This design was run with modified .lib files in place of the original ASAP7 PDK's. Gate delays, capacitances and power were changed (see the excerpt below), so these are not the results of the original ASAP7. The PDK's .lef, .gds and wire RC files are unchanged.

==> src/rtl/reconf_fir_filter.sv <==
// ----------------------------------------------------------------------------
// reconf_fir_filter
//   10-tap reconfigurable FIR filter. One 3-bit signed sample enters per
//   600 kHz strobe; coefficients live in an internal 16-bit register file that
//   an external controller writes. The controller also sequences the
//   read -> multiply -> accumulate sweep by driving the RAM address and the
//   multiply / accumulate enables. The result is saturated to 16 bits and
//   registered on each sample strobe.
//
// Ports
//   iClk12M          : system clock, all logic on rising edge
//   iRsn             : asynchronous active-low reset
//   iEnSample600k    : one-cycle sample strobe (shift, clear acc, update output)
//   iCoeffUpdateFlag : 1 = coefficient update mode (writes allowed, reads blocked)
//   iCsnRam          : RAM chip select, active-low
//   iWrnRam          : RAM write enable, active-low (1 = read)
//   iEnMul           : multiply stage enable
//   iEnAddAcc        : accumulate stage enable
//   iAddrRam         : RAM address / tap index
//   iWtDtRam         : coefficient write data (two's complement)
//   iFirIn           : input sample (two's complement, -4..+3)
//   oFirOut          : saturated, registered filter output
// ----------------------------------------------------------------------------
module reconf_fir_filter #(
    parameter int unsigned TAPS  = 10,
    parameter int unsigned ACC_W = 24
) (
    input  logic        iClk12M,
    input  logic        iRsn,
    input  logic        iEnSample600k,
    input  logic        iCoeffUpdateFlag,
    input  logic        iCsnRam,
    input  logic        iWrnRam,
    input  logic        iEnMul,
    input  logic        iEnAddAcc,
    input  logic [5:0]  iAddrRam,
    input  logic [15:0] iWtDtRam,
    input  logic [2:0]  iFirIn,
    output logic [15:0] oFirOut
);

    localparam int unsigned IDX_W = (TAPS > 1) ? $clog2(TAPS) : 1;
    localparam int unsigned MUL_W = 19;
    localparam logic [5:0]  TAPS_A = 6'(TAPS);

    localparam logic signed [ACC_W-1:0] SAT_MAX = {{(ACC_W-15){1'b0}}, {15{1'b1}}};
    localparam logic signed [ACC_W-1:0] SAT_MIN = {{(ACC_W-15){1'b1}}, 15'd0};

    logic signed [2:0]       r_tap [TAPS];
    logic signed [15:0]      r_mem [TAPS];
    logic signed [15:0]      r_rd_dt;
    logic        [5:0]       r_addr_d;
    logic signed [MUL_W-1:0] r_mul;
    logic signed [ACC_W-1:0] r_acc;

    logic                    w_addr_ok;
    logic                    w_wr_en;
    logic                    w_rd_en;
    logic        [IDX_W-1:0] w_addr_idx;
    logic        [IDX_W-1:0] w_tap_idx;
    logic signed [2:0]       w_tap_sel;
    logic signed [MUL_W-1:0] w_prod;
    logic signed [ACC_W-1:0] w_mul_ext;
    logic        [15:0]      w_sat;

    assign w_addr_ok  = (iAddrRam < TAPS_A);
    assign w_wr_en    = iCoeffUpdateFlag & ~iCsnRam & ~iWrnRam & w_addr_ok;
    assign w_rd_en    = ~iCoeffUpdateFlag & ~iCsnRam & iWrnRam;
    assign w_addr_idx = iAddrRam[IDX_W-1:0];

    // Out-of-range delayed addresses fall back to tap 0; their coefficient
    // read back as 0, so the product is 0 regardless.
    assign w_tap_idx  = (r_addr_d < TAPS_A) ? r_addr_d[IDX_W-1:0] : '0;
    assign w_tap_sel  = r_tap[w_tap_idx];

    assign w_prod     = $signed({{(MUL_W-16){r_rd_dt[15]}}, r_rd_dt})
                      * $signed({{(MUL_W-3){w_tap_sel[2]}}, w_tap_sel});
    assign w_mul_ext  = {{(ACC_W-MUL_W){r_mul[MUL_W-1]}}, r_mul};

    always_comb begin
        w_sat = r_acc[15:0];
        if (r_acc > SAT_MAX) begin
            w_sat = 16'h7FFF;
        end else if (r_acc < SAT_MIN) begin
            w_sat = 16'h8000;
        end
    end

    // Delay line: tap[0] is the newest sample
    always_ff @(posedge iClk12M or negedge iRsn) begin
        if (!iRsn) begin
            for (int unsigned k = 0; k < TAPS; k++) begin
                r_tap[k] <= '0;
            end
        end else if (iEnSample600k) begin
            r_tap[0] <= iFirIn;
            for (int unsigned k = 1; k < TAPS; k++) begin
                r_tap[k] <= r_tap[k-1];
            end
        end
    end

    // Coefficient register file
    always_ff @(posedge iClk12M or negedge iRsn) begin
        if (!iRsn) begin
            for (int unsigned k = 0; k < TAPS; k++) begin
                r_mem[k] <= '0;
            end
        end else if (w_wr_en) begin
            r_mem[w_addr_idx] <= iWtDtRam;
        end
    end

    // Stage 1: registered read; returns 0 when not a valid read cycle
    always_ff @(posedge iClk12M or negedge iRsn) begin
        if (!iRsn) begin
            r_rd_dt  <= '0;
            r_addr_d <= '0;
        end else if (w_rd_en) begin
            r_rd_dt  <= w_addr_ok ? r_mem[w_addr_idx] : '0;
            r_addr_d <= iAddrRam;
        end else begin
            r_rd_dt  <= '0;
        end
    end

    // Stage 2: multiply
    always_ff @(posedge iClk12M or negedge iRsn) begin
        if (!iRsn) begin
            r_mul <= '0;
        end else if (iEnMul) begin
            r_mul <= w_prod;
        end
    end

    // Stage 3: accumulate; the strobe restarts the sum (keeping a product
    // accumulated in the same cycle)
    always_ff @(posedge iClk12M or negedge iRsn) begin
        if (!iRsn) begin
            r_acc <= '0;
        end else if (iEnSample600k) begin
            r_acc <= iEnAddAcc ? w_mul_ext : '0;
        end else if (iEnAddAcc) begin
            r_acc <= r_acc + w_mul_ext;
        end
    end

    // Output register captures the saturated sum present before the strobe
    always_ff @(posedge iClk12M or negedge iRsn) begin
        if (!iRsn) begin
            oFirOut <= '0;
        end else if (iEnSample600k) begin
            oFirOut <= w_sat;
        end
    end

endmodule

==> config.mk <==
export PLATFORM = asap7
export DESIGN_NAME = reconf_fir_filter
export DESIGN_NICKNAME = d
export VERILOG_FILES = /design/src/rtl/reconf_fir_filter.sv
export SDC_FILE = /design/constraint.sdc
export NUM_CORES = 1
export LEC_CHECK = 0
export BC_NLDM_LIB_FILES = /design/modified/asap7sc7p5t_AO_RVT_FF_nldm_211120.lib /design/modified/asap7sc7p5t_INVBUF_RVT_FF_nldm_220122.lib /design/modified/asap7sc7p5t_OA_RVT_FF_nldm_211120.lib /design/modified/asap7sc7p5t_SIMPLE_RVT_FF_nldm_211120.lib /design/modified/asap7sc7p5t_SEQ_RVT_FF_nldm_220123.lib
export BUFFER_PORTS_ARGS = -buffer_cell BUFx2_ASAP7_75t_R
export CORE_MARGIN = 1.5
export CORE_UTILIZATION = 35
export CORNER = BC
export CTS_CLUSTER_DIAMETER = 40
export DETAILED_ROUTE_END_ITERATION = 8
export PLACE_DENSITY_LB_ADDON = 0.12
export SLEW_MARGIN = 20
export SYNTH_ARGS = -nofsm -noshare
export SYNTH_HDL_FRONTEND = slang
export SYNTH_SLANG_ARGS = --single-unit
==> constraint.sdc <==
# times in ps, capacitances in fF
create_clock -name iClk12M -period 590 [get_ports iClk12M]
set_clock_uncertainty 15 [all_clocks]
set_input_delay 118 -clock iClk12M [delete_from_list [all_inputs] [get_ports iClk12M]]
set_output_delay 118 -clock iClk12M [all_outputs]
set_load 1 [all_outputs]
==> asap7_excerpts/config.mk <==
# Some lines of asap7/config.mk
# The design's config.mk overrides what is set with ?=.
export DONT_USE_CELLS          = *x1p*_ASAP7* *xp*_ASAP7*
export DONT_USE_CELLS          += SDF* ICG*
export IO_PLACER_H             ?= M4
export IO_PLACER_V             ?= M5
export PLACE_DENSITY ?= 0.60
export MIN_ROUTING_LAYER       ?= M2
export MIN_CLK_ROUTING_LAYER   ?= M4
export MAX_ROUTING_LAYER       ?= M7
==> asap7_excerpts/tech.lef <==
# Some lines of asap7/lef/asap7_tech_1x_201209.lef
LAYER M1
  TYPE ROUTING ;
  DIRECTION VERTICAL ;
  PITCH 0.036 ;
  WIDTH 0.018 ;
END M1
LAYER M2
  TYPE ROUTING ;
  DIRECTION HORIZONTAL ;
  WIDTH 0.018 ;
  PITCH 0.045 0.036 ;
END M2
LAYER M3
  TYPE ROUTING ;
  DIRECTION VERTICAL ;
  PITCH 0.036 ;
  WIDTH 0.018 ;
END M3
LAYER M4
  TYPE ROUTING ;
  DIRECTION HORIZONTAL ;
  PITCH 0.048 ;
  WIDTH 0.024 ;
END M4
LAYER M5
  TYPE ROUTING ;
  DIRECTION VERTICAL ;
  PITCH 0.048 ;
  WIDTH 0.024 ;
END M5
LAYER M6
  TYPE ROUTING ;
  DIRECTION HORIZONTAL ;
  PITCH 0.064 ;
  WIDTH 0.032 ;
END M6
LAYER M7
  TYPE ROUTING ;
  DIRECTION VERTICAL ;
  PITCH 0.064 ;
  WIDTH 0.032 ;
  TYPE ROUTING ;
  DIRECTION VERTICAL ;
END M7
# Some lines of asap7/lef/asap7sc7p5t_28_R_1x_220121a.lef
SITE asap7sc7p5t
  CLASS CORE ;
  SIZE 0.054 BY 0.270 ;
END asap7sc7p5t
==> asap7_excerpts/setRC.tcl <==
# Some lines of asap7/setRC.tcl
# kohm/um and fF/um, for estimates until the routed wires are extracted.
set_layer_rc -layer M2 -resistance 4.62311E-02 -capacitance 1.84542E-01
set_layer_rc -layer M3 -resistance 3.63251E-02 -capacitance 1.53955E-01
set_layer_rc -layer M4 -resistance 2.03083E-02 -capacitance 1.89434E-01
set_layer_rc -layer M5 -resistance 1.93005E-02 -capacitance 1.71593E-01
set_layer_rc -layer M6 -resistance 1.18619E-02 -capacitance 1.76146E-01
set_layer_rc -layer M7 -resistance 1.25311E-02 -capacitance 1.47030E-01
set_wire_rc -signal -resistance 3.23151E-02 -capacitance 1.73323E-01
set_wire_rc -clock -resistance 5.13971E-02 -capacitance 1.44549E-01
==> asap7_excerpts/modified/cells.lib <==
/* Modified .lib (not the original ASAP7 values) */
/* An excerpt, not the whole library; the values are the modified ones that the flow read. Cells:
   for some kinds of gate, the type with the most total area after synthesis of run 1. It also
   covers part of the worst setup path after layout of run 1. Some of that path's arcs have their
   delay table, with only the index points near the path's slews and loads. Of an arc's conditions,
   only those that set its delay on the path are kept. Further tables are examples, with their first
   few index points only. Units and nominal conditions, the same in each file, are given once.
   Everything else is left out. */
/* /design/modified/asap7sc7p5t_AO_RVT_FF_nldm_211120.lib (modified) */
library (asap7sc7p5t_AO_RVT_FF_nldm_211120) {
  delay_model : table_lookup;
  capacitive_load_unit (1,ff);
  leakage_power_unit : "1pW";
  time_unit : "1ps";
  voltage_unit : "1V";
  nom_voltage : 0.77;
  lu_table_template (delay_template_7x7_x1) {
    variable_1 : input_net_transition;
    variable_2 : total_output_net_capacitance;
  }
  power_lut_template (power_template_7x7_x1) {
    variable_1 : input_transition_time;
    variable_2 : total_output_net_capacitance;
  }
  cell (AO21x1_ASAP7_75t_R) {
    area : 0.08748;
    leakage_power () {
      value : 96.7778;
    }
    pin (Y) {
      direction : output;
      function : "(A1 * A2) + (B)";
      max_capacitance : 46.08;
      internal_power () {
        related_pin : "B";
        when : "(!A1 * !A2)";
        rise_power (power_template_7x7_x1) {
          index_1 ("5, 10");
          index_2 ("0.72, 1.44, 2.88");
          values ( \
            "0.0734922, 0.0769496, 0.0799479", \
            "0.0699634, 0.0728084, 0.0759118" \
          );
        }
      }
    }
    pin (A1) {
      direction : input;
      capacitance : 0.694409;
      rise_capacitance : 0.694409;
      fall_capacitance : 0.684989;
    }
    pin (A2) {
      direction : input;
      capacitance : 0.710274;
      rise_capacitance : 0.710274;
      fall_capacitance : 0.710081;
    }
    pin (B) {
      direction : input;
      capacitance : 0.710599;
      rise_capacitance : 0.702036;
      fall_capacitance : 0.710599;
    }
  }
  cell (AOI211x1_ASAP7_75t_R) {
    area : 0.17496;
    pin (Y) {
      direction : output;
      function : "(!A1 * !B * !C) + (!A2 * !B * !C)";
      max_capacitance : 46.08;
      timing () {
        related_pin : "B";
        timing_sense : negative_unate;
        timing_type : combinational;
        when : "(!A1 * A2 * !C)";
        cell_fall (delay_template_7x7_x1) {
          index_1 ("10, 20");
          index_2 ("0.72, 1.44");
          values ( \
            "7.04175, 8.57899", \
            "9.04226, 10.9926" \
          );
        }
      }
    }
    pin (A1) {
      direction : input;
      capacitance : 1.02566;
      rise_capacitance : 1.01595;
      fall_capacitance : 1.02566;
    }
    pin (A2) {
      direction : input;
      capacitance : 1.11664;
      rise_capacitance : 1.09893;
      fall_capacitance : 1.11664;
    }
    pin (B) {
      direction : input;
      capacitance : 1.09208;
      rise_capacitance : 1.07381;
      fall_capacitance : 1.09208;
    }
    pin (C) {
      direction : input;
      capacitance : 1.18684;
      rise_capacitance : 1.18684;
      fall_capacitance : 1.18499;
    }
  }
}
/* /design/modified/asap7sc7p5t_INVBUF_RVT_FF_nldm_220122.lib (modified) */
library (asap7sc7p5t_INVBUF_RVT_FF_nldm_211120) {
  lu_table_template (delay_template_7x7_x1) {
    variable_1 : input_net_transition;
    variable_2 : total_output_net_capacitance;
  }
  cell (BUFx2_ASAP7_75t_R) {
    area : 0.0729;
    leakage_power () {
      value : 130.468;
    }
    pin (Y) {
      direction : output;
      function : "A";
      max_capacitance : 92.16;
    }
    pin (A) {
      direction : input;
      capacitance : 0.432782;
      rise_capacitance : 0.432782;
      fall_capacitance : 0.43253;
    }
  }
  cell (BUFx3_ASAP7_75t_R) {
    area : 0.08748;
    pin (Y) {
      direction : output;
      function : "A";
      max_capacitance : 92.16;
      timing () {
        related_pin : "A";
        timing_sense : positive_unate;
        timing_type : combinational;
        cell_rise (delay_template_7x7_x1) {
          index_1 ("20, 40, 80");
          index_2 ("1.44, 2.88, 5.76");
          values ( \
            "15.0342, 16.6202, 19.3747", \
            "18.4271, 20.0721, 22.8575", \
            "22.8095, 24.565, 27.4255" \
          );
        }
      }
    }
    pin (A) {
      direction : input;
      capacitance : 0.520135;
      rise_capacitance : 0.520025;
      fall_capacitance : 0.520135;
    }
  }
  cell (INVx1_ASAP7_75t_R) {
    area : 0.04374;
    leakage_power () {
      value : 45.3365;
    }
    pin (Y) {
      direction : output;
      function : "!A";
      max_capacitance : 46.08;
      timing () {
        related_pin : "A";
        timing_sense : negative_unate;
        timing_type : combinational;
        cell_fall (delay_template_7x7_x1) {
          index_1 ("20, 40");
          index_2 ("0.72, 1.44, 2.88");
          values ( \
            "9.15292, 12.497, 17.6614", \
            "11.5018, 16.0105, 22.994" \
          );
        }
      }
    }
    pin (A) {
      direction : input;
      capacitance : 0.724739;
      rise_capacitance : 0.724699;
      fall_capacitance : 0.724739;
    }
  }
}
/* /design/modified/asap7sc7p5t_OA_RVT_FF_nldm_211120.lib (modified) */
library (asap7sc7p5t_OA_RVT_FF_nldm_211120) {
  lu_table_template (delay_template_7x7_x1) {
    variable_1 : input_net_transition;
    variable_2 : total_output_net_capacitance;
  }
  cell (OA211x2_ASAP7_75t_R) {
    area : 0.11664;
    leakage_power () {
      value : 119.758;
    }
    pin (Y) {
      direction : output;
      function : "(A1 * B * C) + (A2 * B * C)";
      max_capacitance : 92.16;
      timing () {
        related_pin : "A2";
        timing_sense : positive_unate;
        timing_type : combinational;
        cell_rise (delay_template_7x7_x1) {
          index_1 ("20, 40");
          index_2 ("1.44, 2.88");
          values ( \
            "19.733, 22.1766", \
            "23.3162, 25.8215" \
          );
        }
      }
    }
    pin (A1) {
      direction : input;
      capacitance : 0.438344;
      rise_capacitance : 0.434678;
      fall_capacitance : 0.438344;
    }
    pin (A2) {
      direction : input;
      capacitance : 0.462039;
      rise_capacitance : 0.461754;
      fall_capacitance : 0.462039;
    }
    pin (B) {
      direction : input;
      capacitance : 0.353984;
      rise_capacitance : 0.353984;
      fall_capacitance : 0.348536;
    }
    pin (C) {
      direction : input;
      capacitance : 0.362281;
      rise_capacitance : 0.362281;
      fall_capacitance : 0.355705;
    }
  }
}
/* /design/modified/asap7sc7p5t_SIMPLE_RVT_FF_nldm_211120.lib (modified) */
library (asap7sc7p5t_SIMPLE_RVT_FF_nldm_250407) {
  lu_table_template (delay_template_7x7) {
    variable_1 : input_net_transition;
    variable_2 : total_output_net_capacitance;
  }
  power_lut_template (power_template_7x7) {
    variable_1 : input_transition_time;
    variable_2 : total_output_net_capacitance;
  }
  cell (AND2x2_ASAP7_75t_R) {
    area : 0.08748;
    cell_leakage_power : 193.746;
    leakage_power () {
      value : 193.746;
    }
    pin (Y) {
      direction : output;
      function : "(A * B)";
      max_capacitance : 92.16;
      timing () {
        related_pin : "B";
        timing_sense : positive_unate;
        timing_type : combinational;
        cell_rise (delay_template_7x7) {
          index_1 ("20, 40, 80");
          index_2 ("1.44, 2.88, 5.76");
          values ( \
            "14.379, 16.3034, 19.6544", \
            "17.094, 19.0573, 22.4473", \
            "20.626, 22.6252, 26.0407" \
          );
        }
      }
    }
    pin (A) {
      direction : input;
      capacitance : 0.559872;
      rise_capacitance : 0.559872;
      fall_capacitance : 0.548694;
    }
    pin (B) {
      direction : input;
      capacitance : 0.571241;
      rise_capacitance : 0.570378;
      fall_capacitance : 0.571241;
    }
  }
  cell (FAx1_ASAP7_75t_R) {
    area : 0.20412;
    cell_leakage_power : 298.131;
    leakage_power () {
      value : 298.131;
    }
    pin (CON) {
      direction : output;
      function : "(!A * !B) + (!A * !CI) + (!B * !CI)";
      max_capacitance : 46.08;
      timing () {
        related_pin : "CI";
        timing_sense : negative_unate;
        timing_type : combinational;
        when : "(!A * B)";
        cell_rise (delay_template_7x7) {
          index_1 ("10, 20");
          index_2 ("0.72, 1.44, 2.88, 5.76");
          values ( \
            "14.9002, 18.8075, 26.4331, 41.4159", \
            "17.9819, 21.8717, 29.5052, 44.5427" \
          );
        }
      }
    }
    pin (SN) {
      direction : output;
      function : "(A * B * !CI) + (A * !B * CI) + (!A * B * CI) + (!A * !B * !CI)";
      max_capacitance : 46.08;
    }
    pin (A) {
      direction : input;
      capacitance : 2.02285;
      rise_capacitance : 2.02285;
      fall_capacitance : 2.02099;
    }
    pin (B) {
      direction : input;
      capacitance : 2.21956;
      rise_capacitance : 2.21632;
      fall_capacitance : 2.21956;
    }
    pin (CI) {
      direction : input;
      capacitance : 1.63478;
      rise_capacitance : 1.63255;
      fall_capacitance : 1.63478;
    }
  }
  cell (NAND2x1_ASAP7_75t_R) {
    area : 0.08748;
    cell_leakage_power : 78.1344;
    leakage_power () {
      value : 78.1344;
    }
    pin (Y) {
      direction : output;
      function : "(!A) + (!B)";
      max_capacitance : 46.08;
      timing () {
        related_pin : "A";
        timing_sense : negative_unate;
        timing_type : combinational;
        cell_rise (delay_template_7x7) {
          index_1 ("5, 10, 20");
          index_2 ("0.72, 1.44, 2.88");
          values ( \
            "10.0814, 12.6844, 17.7441", \
            "12.2122, 14.8307, 19.9248", \
            "15.9826, 19.0982, 24.3932" \
          );
        }
      }
    }
    pin (A) {
      direction : input;
      capacitance : 1.23004;
      rise_capacitance : 1.23004;
      fall_capacitance : 1.19165;
    }
    pin (B) {
      direction : input;
      capacitance : 1.23183;
      rise_capacitance : 1.22999;
      fall_capacitance : 1.23183;
    }
  }
  cell (NOR2x1_ASAP7_75t_R) {
    area : 0.08748;
    cell_leakage_power : 66.057;
    leakage_power () {
      value : 66.057;
    }
    pin (Y) {
      direction : output;
      function : "(!A * !B)";
      max_capacitance : 46.08;
      timing () {
        related_pin : "A";
        timing_sense : negative_unate;
        timing_type : combinational;
        cell_rise (delay_template_7x7) {
          index_1 ("5, 10, 20");
          index_2 ("0.72, 1.44");
          values ( \
            "5.01103, 6.40619", \
            "5.91112, 7.35081", \
            "7.07073, 8.78723" \
          );
        }
      }
      internal_power () {
        related_pin : "B";
        rise_power (power_template_7x7) {
          index_1 ("5, 10, 20");
          index_2 ("0.72, 1.44, 2.88");
          values ( \
            "0.553638, 0.566433, 0.576723", \
            "0.539413, 0.550023, 0.564006", \
            "0.536899, 0.542283, 0.5512" \
          );
        }
      }
    }
    pin (A) {
      direction : input;
      capacitance : 1.11123;
      rise_capacitance : 1.07381;
      fall_capacitance : 1.11123;
    }
    pin (B) {
      direction : input;
      capacitance : 1.12627;
      rise_capacitance : 1.12627;
      fall_capacitance : 1.12427;
    }
  }
  cell (OR3x1_ASAP7_75t_R) {
    area : 0.08748;
    cell_leakage_power : 82.2716;
    leakage_power () {
      value : 82.2716;
    }
    pin (Y) {
      direction : output;
      function : "(A) + (B) + (C)";
      max_capacitance : 46.08;
    }
    pin (A) {
      direction : input;
      capacitance : 0.745212;
      rise_capacitance : 0.745212;
      fall_capacitance : 0.743812;
    }
    pin (B) {
      direction : input;
      capacitance : 0.699033;
      rise_capacitance : 0.685664;
      fall_capacitance : 0.699033;
    }
    pin (C) {
      direction : input;
      capacitance : 0.736746;
      rise_capacitance : 0.721806;
      fall_capacitance : 0.736746;
    }
  }
  cell (OR4x1_ASAP7_75t_R) {
    area : 0.10206;
    pin (Y) {
      direction : output;
      function : "(A) + (B) + (C) + (D)";
      max_capacitance : 46.08;
      timing () {
        related_pin : "B";
        timing_sense : positive_unate;
        timing_type : combinational;
        cell_fall (delay_template_7x7) {
          index_1 ("5, 10, 20, 40");
          index_2 ("0.72, 1.44, 2.88, 5.76");
          values ( \
            "20.4142, 22.8937, 26.9373, 33.7449", \
            "21.2298, 23.7027, 27.7456, 34.5568", \
            "23.0705, 25.5373, 29.582, 36.4001", \
            "26.3814, 28.9442, 33.0501, 39.9605" \
          );
        }
      }
    }
    pin (A) {
      direction : input;
      capacitance : 0.7489;
      rise_capacitance : 0.7489;
      fall_capacitance : 0.747133;
    }
    pin (B) {
      direction : input;
      capacitance : 0.699555;
      rise_capacitance : 0.686444;
      fall_capacitance : 0.699555;
    }
    pin (C) {
      direction : input;
      capacitance : 0.698061;
      rise_capacitance : 0.683619;
      fall_capacitance : 0.698061;
    }
    pin (D) {
      direction : input;
      capacitance : 0.718705;
      rise_capacitance : 0.703004;
      fall_capacitance : 0.718705;
    }
  }
  cell (TIEHIx1_ASAP7_75t_R) {
    area : 0.04374;
    cell_leakage_power : 1.03782;
    leakage_power () {
      value : 1.03782;
    }
    pin (H) {
      direction : output;
      function : "1";
    }
  }
  cell (XNOR2x2_ASAP7_75t_R) {
    area : 0.16038;
    cell_leakage_power : 226.917;
    leakage_power () {
      value : 226.917;
    }
    pin (Y) {
      direction : output;
      function : "(A * B) + (!A * !B)";
      max_capacitance : 92.16;
      timing () {
        related_pin : "A";
        timing_sense : non_unate;
        timing_type : combinational;
        cell_rise (delay_template_7x7) {
          index_1 ("5, 10");
          index_2 ("1.44, 2.88");
          values ( \
            "20.1132, 22.3126", \
            "21.234, 23.4386" \
          );
        }
      }
    }
    pin (A) {
      direction : input;
      capacitance : 0.81168;
      rise_capacitance : 0.806873;
      fall_capacitance : 0.81168;
    }
    pin (B) {
      direction : input;
      capacitance : 0.760755;
      rise_capacitance : 0.760755;
      fall_capacitance : 0.688663;
    }
  }
}
/* /design/modified/asap7sc7p5t_SEQ_RVT_FF_nldm_220123.lib (modified) */
library (asap7sc7p5t_SEQ_RVT_FF_nldm_220123) {
  lu_table_template (delay_template_7x7) {
    variable_1 : input_net_transition;
    variable_2 : total_output_net_capacitance;
  }
  power_lut_template (passive_power_template_7x1) {
    variable_1 : input_transition_time;
  }
  cell (DFFASRHQNx1_ASAP7_75t_R) {
    area : 0.37908;
    leakage_power () {
      value : 261.219;
    }
    pin (QN) {
      direction : output;
      function : "IQN";
      max_capacitance : 46.08;
      timing () {
        related_pin : "CLK";
        timing_sense : non_unate;
        timing_type : rising_edge;
        cell_rise (delay_template_7x7) {
          index_1 ("5, 10, 20, 40");
          index_2 ("1.44, 2.88, 5.76");
          values ( \
            "35.6187, 40.7488, 49.2654", \
            "36.9609, 42.0934, 50.6083", \
            "39.3441, 44.4762, 52.9937", \
            "42.7996, 47.9331, 56.45" \
          );
        }
      }
    }
    pin (CLK) {
      direction : input;
      capacitance : 0.518247;
      rise_capacitance : 0.518247;
      fall_capacitance : 0.518047;
      internal_power () {
        when : "(!D * !RESETN * !SETN * !QN)";
        rise_power (passive_power_template_7x1) {
          index_1 ("5, 10");
          values ( \
            "0.16725, 0.16483" \
          );
        }
      }
    }
    pin (D) {
      direction : input;
      capacitance : 0.642132;
      rise_capacitance : 0.642132;
      fall_capacitance : 0.639126;
    }
    pin (RESETN) {
      direction : input;
      capacitance : 0.826996;
      rise_capacitance : 0.826996;
      fall_capacitance : 0.824312;
    }
    pin (SETN) {
      direction : input;
      capacitance : 1.19939;
      rise_capacitance : 1.19697;
      fall_capacitance : 1.19939;
    }
    ff (IQN,IQNN) {
      clear : "!SETN";
      clocked_on : "CLK";
      next_state : "!D";
      preset : "!RESETN";
    }
  }
}
# results with the modified .lib
# Word level (Yosys, flattened, before mapping)

Index checks and enable logic that the tools add are counted.
W data, S select, Z words.

Register bits after elaboration: 271
Bits of input ports: 33
Output and inout bits: 16

$add $sub $neg: 1
Multiply operators: 1
Order comparisons: 7
Muxes and demuxes: 17
Bitwise operators: 10
Reductions and logical operators: 2

Operators with widths:

| kind                   | number |
|---|---|
| $bwmux W160            | 1 |
| $mux W16               | 7 |
| $mux W24               | 3 |
| $bmux W16 S4           | 1 |
| $demux W16 S4          | 1 |
| $add A24 B19 Y24       | 1 |
| $gt A24 B16 Y1 const B | 1 |
| $lt A24 B16 Y1 const B | 1 |
| $mul A16 B3 Y19        | 1 |
| $bmux W3 S4            | 1 |
| $lt A6 B4 Y1 const B   | 2 |
| $ge A5 B5 Y1 const B   | 2 |
| $not A4 Y5             | 2 |
| $mux W3                | 2 |
| $and A1 B1 Y1          | 5 |
| $lt A5 B1 Y1 const B   | 1 |
| $mux W4                | 1 |
| $not A1 Y1             | 3 |
| $reduce_bool A2 Y1     | 1 |
| $logic_and A1 B1 Y1    | 1 |

# Logic depth before layout (Yosys ltp)

Gate-level depths: netlist of run 1.

Depth after elaboration: 7
Gate-level depth with buffers: 28
Mapped depth without buffers: 23

# Worst setup path before layout of run 1

Ideal clock, no wire load.

Path type: reg-to-reg
Start point: register r_addr_d[4]
End point: register r_mul[17]
Arrival: 574.1 ps
Data required time: 567.5 ps
Slack: -6.6 ps
Stages on the path, launching flop included: 26
Path buffers: 3
Clock period less this slack: 596.6 ps
Cell sequence: DFFASRHQNx1 > NAND2x1 > OR4x1 > AO32x1 > OA221x2 > NOR2x1 > BUFx2 > BUFx2 > NOR2x1 > FAx1 > XNOR2x2 > NOR2x1 > FAx1 > AO211x2 > AO21x2 > AND5x1 > OR4x2 > AOI211x1 > OR4x1 > AO32x1 > OR4x1 > OA211x2 > BUFx6f > AOI211x1 > OA31x2 > AOI221x1

Word-level cells in the longest chain between the ends: 7

Ends and longest elaborated chain:

| what                                       | line | text |
|---|---|---|
| start: declaration                         | 52   | `logic [5:0] r_addr_d;` |
| start signal: assignment                   | 121  | `r_addr_d <= iAddrRam;` |
| $lt A6 B4 Y1                               | 73   | `assign w_tap_idx = (r_addr_d < TAPS_A) ? r_addr_d[IDX_W-1:0] : '0;` |
| $mux W4                                    | 73   |  |
| $not A4 Y5 (implied by the code)           | 74   | `assign w_tap_sel = r_tap[w_tap_idx];` |
| $bmux W3 S4                                | 74   |  |
| $mux W3 (implied by the code) (2 in a row) | 74   |  |
| $mul A16 B3 Y19                            | 77   | `* $signed({{(MUL_W-3){w_tap_sel[2]}}, w_tap_sel});` |
| end signal: assignment                     | 132  | `r_mul <= w_prod;` |
| end: declaration                           | 53   | `logic signed [MUL_W-1:0] r_mul;` |

No other way between the ends. The select of a mux whose other input is x is not followed.
A chain may end at the register's enable or synchronous reset.

# Worst setup path after layout of run 1

Start point: register r_addr_d[3]
End point: register r_mul[17]

Word-level cells in the longest chain between the ends: 7

Ends and longest elaborated chain:

| what                                         | line |
|---|---|
| $lt A6 B4 Y1                                 | 73 |
| $mux W4 *                                    | 73 |
| $not A4 Y5 (implied by the code) *           | 74 |
| $bmux W3 S4 *                                | 74 |
| $mux W3 (implied by the code) * (2 in a row) | 74 |
| $mul A16 B3 Y19 *                            | 77 |

Every way passes the cells marked *; elsewhere a longest branch is shown, timed or not. The select of a mux whose other input is x is not followed.

# Use of the excerpt's cells after synthesis of run 1

Cells by type:

| library cell                  | number | area of all instances (µm²) |
|---|---|---|
| DFFASRHQNx1                   | 271    | 102.731 |
| AO21x1                        | 221    | 19.333 |
| NOR2x1                        | 221    | 19.333 |
| NAND2x1                       | 129    | 11.285 |
| BUFx2                         | 142    | 10.352 |
| OA211x2                       | 79     | 9.215 |
| INVx1                         | 179    | 7.829 |
| OR3x1                         | 73     | 6.386 |
| XNOR2x2                       | 38     | 6.094 |
| AND2x2                        | 60     | 5.249 |
| FAx1                          | 18     | 3.674 |
| OR4x1                         | 17     | 1.735 |
| AOI211x1                      | 7      | 1.225 |
| BUFx3                         | 13     | 1.137 |
| TIEHIx1                       | 1      | 0.044 |
| types not in the excerpt (37) | 354    | 42.719 |
| total                         | 1823   | 248.341 |

# Worst setup path after layout of run 1, arc by arc

Extracted parasitics: loads include the wires, and delays are computed at the effective capacitance, not at the whole load.

Path type: reg-to-reg
Clock arrival at the launching flip-flop: 62.1 ps

Arc by arc:

| library cell   | timing arc | edge in and out | wire delay to the input (ps) | slew at the input (ps) | fanout | load (fF) | arc delay (ps) |
|---|---|---|---|---|---|---|---|
| DFFASRHQNx1    | CLK -> QN  | rise -> rise    | 0.0                          | 10.9                   | 4      | 2.39      | 40.5 |
| BUFx3          | A -> Y     | rise -> rise    | 0.1                          | 21.6                   | 1      | 0.84      | 14.6 |
| AO21x2         | B -> Y     | rise -> rise    | 0.1                          | 5.3                    | 4      | 3.80      | 13.2 |
| AND3x2         | C -> Y     | rise -> rise    | 0.6                          | 14.1                   | 12     | 10.59     | 27.5 |
| OA211x2        | A2 -> Y    | rise -> rise    | 1.8                          | 31.4                   | 1      | 0.86      | 20.8 |
| AO221x1        | C -> Y     | rise -> rise    | 0.1                          | 7.4                    | 1      | 1.87      | 15.3 |
| AO31x2         | A2 -> Y    | rise -> rise    | 0.3                          | 14.8                   | 5      | 5.74      | 20.9 |
| AND2x2         | B -> Y     | rise -> rise    | 0.9                          | 20.1                   | 1      | 2.32      | 15.5 |
| FAx1           | B -> CON   | rise -> fall    | 0.1                          | 8.8                    | 3      | 3.42      | 24.2 |
| FAx1           | CON -> SN  | fall -> rise    | 0.0                          | 41.0                   | 1      | 0.77      | 17.1 |
| INVx1          | A -> Y     | rise -> fall    | 0.1                          | 26.1                   | 1      | 1.73      | 14.6 |
| FAx1           | CI -> CON  | fall -> rise    | 0.2                          | 18.4                   | 3      | 2.48      | 26.9 |
| [2 not listed] | -          | -               | -                            | -                      | -      | -         | - |
| AO211x2        | A2 -> Y    | rise -> rise    | 0.2                          | 53.9                   | 1      | 0.78      | 23.5 |
| AO21x2         | A2 -> Y    | rise -> rise    | 0.1                          | 7.9                    | 5      | 3.33      | 16.6 |
| AND5x1         | E -> Y     | rise -> rise    | 0.3                          | 12.4                   | 1      | 0.80      | 23.4 |
| OR4x2          | B -> Y     | rise -> rise    | 0.1                          | 10.5                   | 5      | 5.78      | 16.8 |
| AOI211x1       | B -> Y     | rise -> fall    | 0.8                          | 18.2                   | 1      | 0.77      | 8.8 |
| OR4x1          | B -> Y     | fall -> fall    | 0.1                          | 14.5                   | 2      | 1.57      | 24.8 |
| AO32x1         | A3 -> Y    | fall -> fall    | 0.1                          | 12.6                   | 4      | 3.00      | 26.4 |
| OR4x1          | B -> Y     | fall -> fall    | 0.4                          | 17.4                   | 1      | 0.65      | 22.3 |
| OA211x2        | C -> Y     | fall -> fall    | 0.1                          | 8.4                    | 3      | 4.00      | 28.1 |
| AOI211x1       | B -> Y     | fall -> rise    | 0.5                          | 15.8                   | 3      | 3.27      | 18.8 |
| OA31x2         | A1 -> Y    | rise -> rise    | 0.2                          | 31.0                   | 1      | 1.17      | 23.9 |
| AOI221x1       | C -> Y     | rise -> fall    | 0.1                          | 7.8                    | 1      | 0.75      | 7.6 |

Arrival: 610.8 ps
Data required time: 626.5 ps
Slack: 15.7 ps

# results with the modified .lib
==> metrics.yaml, run 1 <==
min_path:
  min_to: "r_mul[0]$_DFFE_PN0P_"
  holdCritPathClass: "reg2reg"
  min_from: "r_mul[0]$_DFFE_PN0P_"
  hold_depth: 1
route:
  num_vias: 16290
  initialDrtViolationCount: 350
  wl_per_cell_um: 2.38
  drt-total-wl_um: 5450
  ant_nets: 0
  firstDrtPassIters: 4
  drcViolationCount: 0
  avgViaCountPerCell: 7.10
clocking:
  cts_tree: "built"
  clock-root-buffer: "BUFx8"
  numCtsBuffers: 21
  clk_latency_ps: 63
  clk_pin_slew_worst_paths_ps: 11
  h-tree-depth: 1
  clock_sinks: 271
  clock_path_buffers: 3
  hold_buffers: 0
power:
  combPwrFrac: 0.369
  switching_power_mw: 0.738
  p_int_mw: 0.972
  swShare: 0.432
  pwr-share-seq: 0.274
  clockPowerShare: 0.358
  power_density_nw_per_um2: 6330
  p_leak_nw: 197
  peakVddDrop_mv: 3.82
floorplan:
  coreArea_um2: 704
  initial_utilization: 0.353
  die_y_um: 29.6
  die_x_um: 29.6
  rows: 98
  die_area_um2: 878
  io_pins: 49
timing:
  worst_pin_slew_ps: 226
  setup_viol: 0
  finalMaxSlewViolations: 0
  fin_crit_ps: 574
  slew_headroom: 0.295
  setup_ws_ps: 15.7
  final.period_utilization: 0.973
  setup-tns-final_ps: 0
  hold_viol: 0
  fmax_mhz: 1740
  rsz0062_at_grt: "false"
cells_and_area:
  area_growth_pct: 8.76
  mostFrequentLayoutCells: "DFFASRHQNx1, TIEHIx1, AO21x1, NOR2x1, INVx1"
  antenna_cells: 0
  nNetsFinal: 2084
  drive_above_1_share: 0.236
  final_area_um2: 270
  n_fill_cell: 3588
yosys:
  yosysSeqAreaShare: 0.414
  synth_area_um2: 248
  postSynthCellCount: 1823
  dominantRegCellSynth: "DFFASRHQNx1"
  synth.distinct_cells: 52
  yosysWarningCount: 1
  synthArstFlopShare: 1.00
  syn_area_per_cell_um2: 0.136
  ys_seq_elements: 271
critical_path:
  cp-start-kind: "flip-flop"
  rr_endpoint: "r_mul[17]$_DFFE_PN0P_"
  endpoint_kind: "flip-flop"
  path_class: "reg2reg"
  r2r_start: "r_addr_d[3]$_DFFE_PN0P_"
  reg2reg_slack_ps: 16
  cp_data_arrival_time_ps: 611
  critPathMaxFanout: 12
  cp.required_ps: 627
  reg2regPathDepth: 24
job:
  max-cap-violations: 0
global_routing:
  grt_first_pass_wirelength_um: 8350
  grt_usage: 0.0740
  grt_max_degree: 93
  grt-ovfl-total: 0
  grt_pass1_vias: 15037
placement:
  placed_cell_area_um2: 261
  gp_congestion: 0.569
  dp_slack_ps: 4.02
  dp_hpwl_um: 3530
  port_buffers: 48
outcome:
  status: "finished, final reports clean"
[per-stage QoR]
step	hold slack (ps)	instances	power [mW]	util
after global placement	21.5	2247	1.10	0.370
final	22.3	2293	1.71	0.383
after detailed placement	22.4	2247	1.10	0.370
after floorplan	19.9	2093	1.03	-
after global routing	23.3	2293	1.79	0.383
after CTS	22.8	2286	1.73	0.382
[kinds of logic (layout without fill, tap and decap cells)]
group                      Yosys count  after routing  synth area share
xor gates and xnor gates            56             56            0.0365
AOI/OAI and AO/OA                  523            523             0.228
and+or+nand+nor                    584            584             0.211
DFF                                271            271             0.414
buffers and inverters              347            301            0.0842
adders and majority gates           41             41            0.0269
other                                1            271          0.000176
[layer usage]
layer  global-route usage  up-vias  share of wire  wire [um]
M1                      -     6189              -          -
M3                  0.158      513           0.51       2780
M4                 0.0131       51          0.054        297
M7                      0        -              0          0
M5                0.00797        0          0.013         73
M2                  0.179     9537           0.42       2310
M6                      0        0              0          0
[cell usage after synthesis, types with 4 or more instances]
master       instances  area (um2)
INVx1              179        7.83
FAx1                18        3.67
OR2x2               40        3.50
AOI22x1              4       0.583
BUFx4f               6       0.700
XOR2x2              13        2.08
AND3x1              18        1.57
AND2x2              60        5.25
AO221x1              9        1.31
AOI21x1             23        2.68
DFFASRHQNx1        271         103
OA211x2             79        9.21
NOR3x1               4       0.642
NOR2x1             221        19.3
BUFx2              142        10.4
AO32x1              34        3.97
OR4x1               17        1.74
AOI211x1             7        1.22
BUFx3               13        1.14
AO21x1             221        19.3
OA31x2               4       0.875
OAI21x1             15        1.75
NAND2x1            129        11.3
XNOR2x2             38        6.09
AND4x1               9       0.919
XNOR2x1              4       0.700
OR3x1               73        6.39
AO22x1               4       0.525
OAI22x1             26        3.79
BUFx6f               5       0.729
MAJx2               23        3.02
OA21x2              79        8.06
[how the worst max path moves through the flow]
stage                            start                    end  cells past startpoint
2_1_floorplan  r_addr_d[2]$_DFFE_PN0P_  r_mul[17]$_DFFE_PN0P_                     28
3_3_place_gp   r_addr_d[1]$_DFFE_PN0P_  r_mul[18]$_DFFE_PN0P_                     22
3_5_place_dp   r_addr_d[1]$_DFFE_PN0P_  r_mul[17]$_DFFE_PN0P_                     22
4_1_cts        r_addr_d[4]$_DFFE_PN0P_  r_mul[17]$_DFFE_PN0P_                     23
5_1_grt        r_addr_d[3]$_DFFE_PN0P_  r_mul[17]$_DFFE_PN0P_                     24
6_report       r_addr_d[3]$_DFFE_PN0P_  r_mul[17]$_DFFE_PN0P_                     24
[power groups by stage]
stage | clock (mW) | sequential, mW | combinational (mW)
floorplan | 0 | 0.414 | 0.617
global placement | 0 | 0.475 | 0.622
detailed placement | 0 | 0.475 | 0.626
CTS | 0.626 | 0.469 | 0.631
global route | 0.647 | 0.477 | 0.669
finish | 0.612 | 0.468 | 0.630
[state kept, by name, summed over array words and instances (netlist names)]
| register | cells |
|---|---|
| r_tap | 30 |
| r_addr_d | 6 |
| r_mul | 19 |
| r_rd_dt | 16 |
| oFirOut | 16 |
| r_mem | 160 |
| r_acc | 24 |
[final cells by class]
class | count | area [um2] | area share
Timing Repair Buffer | 84 | 7.23 | 0.0268
Multi-Input combinational cell | 1204 | 125 | 0.462
Tie cell | 271 | 11.9 | 0.0439
Clock inverter | 7 | 0.525 | 0.00194
Clock buffer | 30 | 7.96 | 0.0295
Tap cell | 246 | 7.17 | 0.0266
Sequential cell | 271 | 103 | 0.380
Inverter | 180 | 7.90 | 0.0293
[critical path, stage by stage, from the launching register on]
cell	delay [ps]
DFFASRHQNx1	41
BUFx3	15
AO21x2	13
AND3x2	28
OA211x2	21
AO221x1	15
AO31x2	21
AND2x2	16
FAx1	41
INVx1	15
FAx1	27
NOR2x1	17
FAx1	32
AO211x2	23
AO21x2	17
AND5x1	23
OR4x2	17
AOI211x1	9
OR4x1	25
AO32x1	26
OR4x1	22
OA211x2	28
AOI211x1	19
OA31x2	24
AOI221x1	8
[what timing repair did]
action / CTS / global route
pin swaps: 0 / 4
resized for setup: 1 / 2
setup endpoints to repair: 2 / 3
setup buffers: 2 / 7
(Power assumes the default switching activity.)
==> run 2: changes to the inputs <==
- CELL_PAD_IN_SITES_DETAIL_PLACEMENT: unset -> 0
- CELL_PAD_IN_SITES_GLOBAL_PLACEMENT: unset -> 1
- CORE_UTILIZATION: 35 -> 46
- CTS_BUF_LIST: unset -> BUFx8_ASAP7_75t_R BUFx16f_ASAP7_75t_R
# results with the modified .lib
==> metrics.yaml, run 2 (synthesis results as in run 1) <==
clocking:
  clock-root-buffer: "BUFx8"
  h-tree-depth: 1  # unchanged
  clk_latency_ps: 64  # +2 ps
  clk_pin_slew_worst_paths_ps: 12  # about the same
  cts_tree: "built"
  clock_sinks: 271  # unchanged
  numCtsBuffers: 20  # -4.8%
  clock_path_buffers: 3  # unchanged
global_routing:
  grt-ovfl-total: 0  # unchanged
  grt_max_degree: 88  # -5.4%
  grt_pass1_vias: 14643  # -2.6%
  grt_first_pass_wirelength_um: 7940  # -4.9%
  grt_usage: 0.0863  # +0.0122
route:
  num_vias: 16425  # +0.83%
  initialDrtViolationCount: 375  # +7.1%
  ant_nets: 0  # unchanged
  drcViolationCount: 0  # unchanged
  avgViaCountPerCell: 7.44  # +4.7%
  wl_per_cell_um: 2.29  # -3.6%
  m2Wirelength_um: 2030  # -12%
  firstDrtPassIters: 4  # unchanged
  wl_m3_um: 2670  # -3.9%
  wl_m4_um: 303  # +2.0%
  drt-total-wl_um: 5070  # -7.1%
power:
  power_density_nw_per_um2: 6300  # -0.52%
  peakVddDrop_mv: 2.43  # -36%
  power_mw: 1.68  # -1.8%
  p_leak_nw: 196  # -0.90%
floorplan:
  die_y_um: 26.2  # -11%
  io_pins: 49  # unchanged
  die_x_um: 26.2  # -11%
  die_area_um2: 688  # -22%
  coreArea_um2: 533  # -24%
  rows: 85  # -13%
  initial_utilization: 0.466  # +0.113
min_path:
  holdCritPathClass: "reg2reg"
cells_and_area:
  area_growth_pct: 7.38
  n_fill_cell: 2778  # -23%
  nNetsFinal: 2076  # -0.38%
  post-route-util: 0.500  # +0.117
  largest_reg_flops: 160  # unchanged
  mostFrequentLayoutCells: "DFFASRHQNx1, TIEHIx1, AO21x1, NOR2x1, INVx1"
  antenna_cells: 0  # unchanged
  top_register: "r_mem"
  top_regs: "r_mem: 160 flops, r_tap: 30 flops, r_acc: 24 flops"
  drive_above_1_share: 0.232  # -0.00398
  final_area_um2: 267  # -1.3%
critical_path:
  critPathMaxFanout: 20  # +8
  cp_data_arrival_time_ps: 613  # +2 ps
  crit_path_max_incr_delay_ps: 50  # +9 ps
  cp-start-kind: "flip-flop"
  slowest_stage: "DFFASRHQNx1"
  crit_path_cell_trace: "AND2x2 -> AND3x2 -> AO221x1 -> AND4x1 -> OA31x2 -> BUFx3 -> NOR2x1 -> FAx1 -> XOR2x2 -> FAx1 -> BUFx3 -> AO211x2 -> AO21x2 -> AND5x1 -> OR4x2 -> AOI211x1 -> OR4x1 -> AO32x1 -> OR4x1 -> OA211x2 -> AOI211x1 -> OA31x2 -> AOI221x1"
  cp.required_ps: 628  # +2 ps
  path_class: "reg2reg"
  endpoint_kind: "flip-flop"
timing:
  setup-tns-final_ps: 0  # unchanged
  fmax_mhz: 1740  # about the same
  fin_crit_ps: 575  # +0.429 ps
  final.period_utilization: 0.974  # about the same
  finalMaxSlewViolations: 0  # unchanged
  hold_viol: 0  # unchanged
  rsz0062_at_grt: "false"
  slew_headroom: 0.201  # -0.0936
  setup_ws_ps: 15.3  # -0.429 ps
  worst_pin_slew_ps: 256  # +29.9 ps
  setup_viol: 0  # unchanged
placement:
  gp_congestion: 0.531  # -6.7%
  port_buffers: 48  # unchanged
  placed_cell_area_um2: 258  # -1.0%
  dp_slack_ps: 4.84  # +0.816 ps
  dp_hpwl_um: 3300  # -6.7%
job:
  max-cap-violations: 0  # unchanged
outcome:
  status: "finished, final reports clean"
-- run 2: changes by cell type in the layout (fill, tap and decap cells not counted) --
cell	change
INVx5	+1
INVx1	+2
BUFx8	+8
INVx3	-2
INVx4	-1
BUFx3	-5
BUFx12	-6
BUFx6f	-5
-- run 2: layer usage --
metal  global-route usage  vias to the layer above  part of all wire
M1                      -                     6172                 -
M2                  0.204                     9567              0.40
M3                  0.188                      634              0.53
M4                 0.0135                       52             0.060
M5                 0.0108                        0             0.013
M6                      0                        0                 0
M7                      0                        -                 0
-- run 2: power by group --
part           internal [mW]  total, mW  switching (mW)
combinational          0.264      0.623           0.359
clock                  0.329      0.587           0.258
sequential             0.358      0.470           0.111
total                  0.951       1.68           0.728
-- run 2: cell type report --
type | instances | area [um2] | area share
multi-input cells | 1204 | 125 | 0.468
well taps | 170 | 4.96 | 0.0186
repair buffers | 77 | 6.33 | 0.0237
clock buffers | 29 | 7.70 | 0.0289
tie cells | 271 | 11.9 | 0.0445
clock inverters | 7 | 0.481 | 0.00180
inverters | 180 | 7.90 | 0.0296
flip-flops and latches | 271 | 103 | 0.385
-- run 2: worst paths after layout --
kind,endpoint,depth (start not counted),slack [ps],start
max,r_mul[17]$_DFFE_PN0P_,23,15,r_addr_d[4]$_DFFE_PN0P_
min,r_mul[0]$_DFFE_PN0P_,1,22,r_mul[0]$_DFFE_PN0P_
max reg2reg,r_mul[17]$_DFFE_PN0P_,23,15,r_addr_d[4]$_DFFE_PN0P_
min reg2reg,r_mul[0]$_DFFE_PN0P_,1,22,r_mul[0]$_DFFE_PN0P_
max in group asynchronous,r_mem[69]$_DFFE_PN0P_,2,338,iRsn
min in group asynchronous,r_acc[21]$_DFFE_PN0P_,1,51,iRsn
-- run 2: worst max-delay path: cells and delay by family, from the launching register on --
family,cells,cell delay (ps)
AO/OA/AOI/OAI,10,187
AND/OR/NAND/NOR,8,165
adder cells (fa/ha/maj),2,65
flip-flops,1,50
buffers and inverters,2,47
XOR/XNOR,1,26
-- run 2: timing repair --
action | 4_1_cts | 5_1_grt
hold buffers | 0 | 0
setup endpoints to repair | 0 | 3
endpoints found under the hold margin | 0 | 0
gates resized for setup | 0 | 1
setup buffers | 0 | 5
-- run 2: through the flow --
stage | instances | hold slack, ps
2_1_floorplan | 2093 | 19.9
4_1_cts | 2204 | 22.3
6_report | 2209 | 22.2
3_3_place_gp | 2168 | 22.0
3_5_place_dp | 2168 | 22.1
5_1_grt | 2209 | 24.3
==> run 3: changes to the inputs <==
- CORE_UTILIZATION: 46 -> 51
- clock period: 590 -> 580 ps (I/O delays scaled with it)
# results with the modified .lib
==> metrics.yaml, run 3 (synthesis results as in run 1) <==
floorplan:
  initial_utilization: 0.515  # +0.0494
  die_y_um: 25.1  # -4.5%
  io_pins: 49  # unchanged
  rows: 81  # -4.7%
  coreArea_um2: 482  # -9.6%
  die_x_um: 25.1  # -4.5%
  die_area_um2: 628  # -8.7%
global_routing:
  grt_usage: 0.0928  # +0.00653
  grt_first_pass_wirelength_um: 7670  # -3.4%
  grt_max_degree: 80  # -9.1%
  grt-ovfl-total: 0  # unchanged
  grt_pass1_vias: 14735  # +0.63%
timing:
  setup-tns-final_ps: 0  # unchanged
  setup_viol: 0  # unchanged
  final.period_utilization: 0.965  # -0.00956
  finalMaxSlewViolations: 0  # unchanged
  hold_viol: 0  # unchanged
  rsz0062_at_grt: "false"
  slew_headroom: 0.334  # +0.133
  fmax_mhz: 1790  # +2.7%
  worst_pin_slew_ps: 213  # -42.7 ps
  fin_crit_ps: 559  # -15.3 ps
cells_and_area:
  nNetsFinal: 2090  # +0.67%
  post-route-util: 0.556  # +0.0552
  layout.cells.non_filler: 2215  # +0.27%
  area_growth_pct: 7.80
  mostFrequentLayoutCells: "DFFASRHQNx1, TIEHIx1, AO21x1, NOR2x1, INVx1"
  drive_above_1_share: 0.236  # +0.00378
  top_regs: "r_mem: 160 flops, r_tap: 30 flops, r_acc: 24 flops"
  antenna_cells: 0  # unchanged
  final_area_um2: 268  # +0.39%
  largest_reg_flops: 160  # unchanged
  top_register: "r_mem"
power:
  power_mw: 1.69  # +0.82%
  clockPowerShare: 0.339  # -0.011
  power_density_nw_per_um2: 6330  # +0.43%
  switching_power_mw: 0.754  # +3.5%
  pwr-share-seq: 0.281  # about the same
  combPwrFrac: 0.380  # +0.009
  peakVddDrop_mv: 5.81  # +140%
  p_int_mw: 0.939  # -1.3%
  p_leak_nw: 197  # +0.87%
  swShare: 0.445  # +0.0117
clocking:
  h-tree-depth: 1  # unchanged
  clock-root-buffer: "BUFx8"
  clock_path_buffers: 3  # unchanged
  numCtsBuffers: 21  # +5.0%
  clk_pin_slew_worst_paths_ps: 12  # about the same
  clk_latency_ps: 64  # about the same
  hold_buffers: 0  # unchanged
  clock_sinks: 271  # unchanged
  cts_tree: "built"
route:
  firstDrtPassIters: 4  # unchanged
  drcViolationCount: 0  # unchanged
  num_vias: 16368  # -0.35%
  wl_per_cell_um: 2.22  # -3.3%
  avgViaCountPerCell: 7.39  # -0.62%
  wl_m3_um: 2610  # -2.2%
  ant_nets: 0  # unchanged
  top_layer_used: "M5"
  initialDrtViolationCount: 320  # -15%
  m2Wirelength_um: 1880  # -7.4%
  drt-total-wl_um: 4910  # -3.0%
  wl_m4_um: 352  # +16%
critical_path:
  crit_top_cell: "NOR2x1"
  cp.required_ps: 612  # -17 ps
  path_class: "reg2reg"
  endpoint_kind: "flip-flop"
  slowest_stage: "FAx1"
  critPathMaxFanout: 19  # -5.0%
  crit_path_cell_trace: "BUFx3 -> AND3x4 -> OA211x2 -> AO32x1 -> OA221x2 -> NOR2x1 -> BUFx6f -> NOR2x1 -> FAx1 -> XOR2x2 -> FAx1 -> AO211x2 -> AO21x2 -> AND5x1 -> OR4x2 -> AOI211x1 -> OR4x1 -> AO32x1 -> OR4x1 -> OA211x2 -> BUFx3 -> NOR2x1 -> XNOR2x1 -> AO21x1"
  cp-start-kind: "flip-flop"
  cp_data_arrival_time_ps: 591  # -22 ps
  crit_path_max_incr_delay_ps: 47  # -3 ps
placement:
  dp_hpwl_um: 3260  # -1.2%
  gp_congestion: 0.548  # +3.3%
  placed_cell_area_um2: 258  # about the same
  port_buffers: 48  # unchanged
  dp.cells: 2161  # -0.32%
outcome:
  status: "finished, final reports clean"
job:
  max-cap-violations: 0  # unchanged
min_path:
  holdCritPathClass: "reg2reg"
## run 3: what timing repair did
| item | in CTS | in global routing |
|---|---|---|
| resized for setup | 1 | 3 |
| endpoints found under the hold margin | 0 | 0 |
| pin swaps | 2 | 12 |
| setup buffers | 6 | 10 |
| endpoints found under the setup margin | 2 | 3 |
## run 3: final timing paths
| path | startpoint | endpoint | slack [ps] | depth (start not counted) |
|---|---|---|---|---|
| min reg2reg | r_mul[0]$_DFFE_PN0P_ | r_mul[0]$_DFFE_PN0P_ | 22 | 1 |
| max | r_addr_d[4]$_DFFE_PN0P_ | r_mul[15]$_DFFE_PN0P_ | 21 | 24 |
| max reg2reg | r_addr_d[4]$_DFFE_PN0P_ | r_mul[15]$_DFFE_PN0P_ | 21 | 24 |
| max in group asynchronous | iRsn | r_mem[93]$_DFFE_PN0P_ | 410 | 2 |
| min | r_mul[0]$_DFFE_PN0P_ | r_mul[0]$_DFFE_PN0P_ | 22 | 1 |
| min in group asynchronous | iRsn | oFirOut[7]$_DFFE_PN0P_ | 44 | 1 |
## run 3: per-stage QoR
| stage | hold WS [ps] | worst slack [ps] |
|---|---|---|
| floorplan | 19.9 | 1.04 |
| global placement | 21.6 | 11.7 |
| detailed placement | 22.1 | 4.27 |
| CTS | 22.3 | 1.72 |
| global route | 23.0 | 0.180 |
| finish | 21.9 | 20.5 |
## run 3: final cells by class
class                           instances  area, um2
Clock buffer                           23       6.65
Clock inverter                         14       1.21
Fill cell                            2580        214
Inverter                              180       7.90
Multi-Input combinational cell       1204        125
Sequential cell                       271        103
Tap cell                              162       4.72
Tie cell                              271       11.9
Timing Repair Buffer                   90       7.93
## run 3: critical path, delay by kind of cell, from the launching register on
kind	cells	cell delay (ps)
and+or+nand+nor	8	129
DFF	1	41
xor gates and xnor gates	2	42
adders and majority gates	2	76
AOI/OAI and AO/OA	9	179
buffers and inverters	3	50
## run 3: power groups by stage
| stage | logic (mW) | clock network (mW) | registers, mW |
|---|---|---|---|
| 2_1_floorplan | 0.630 | 0 | 0.421 |
| 3_3_place_gp | 0.625 | 0 | 0.483 |
| 3_5_place_dp | 0.632 | 0 | 0.483 |
| 4_1_cts | 0.638 | 0.583 | 0.477 |
| 5_1_grt | 0.678 | 0.606 | 0.483 |
| 6_report | 0.643 | 0.575 | 0.476 |
## run 3: per-layer routing
metal | GRT usage | vias to the layer above
M1 | - | 6201
M2 | 0.219 | 9431
M3 | 0.205 | 681
M4 | 0.0146 | 55
M5 | 0.0112 | 0
M6 | 0 | 0
M7 | 0 | -
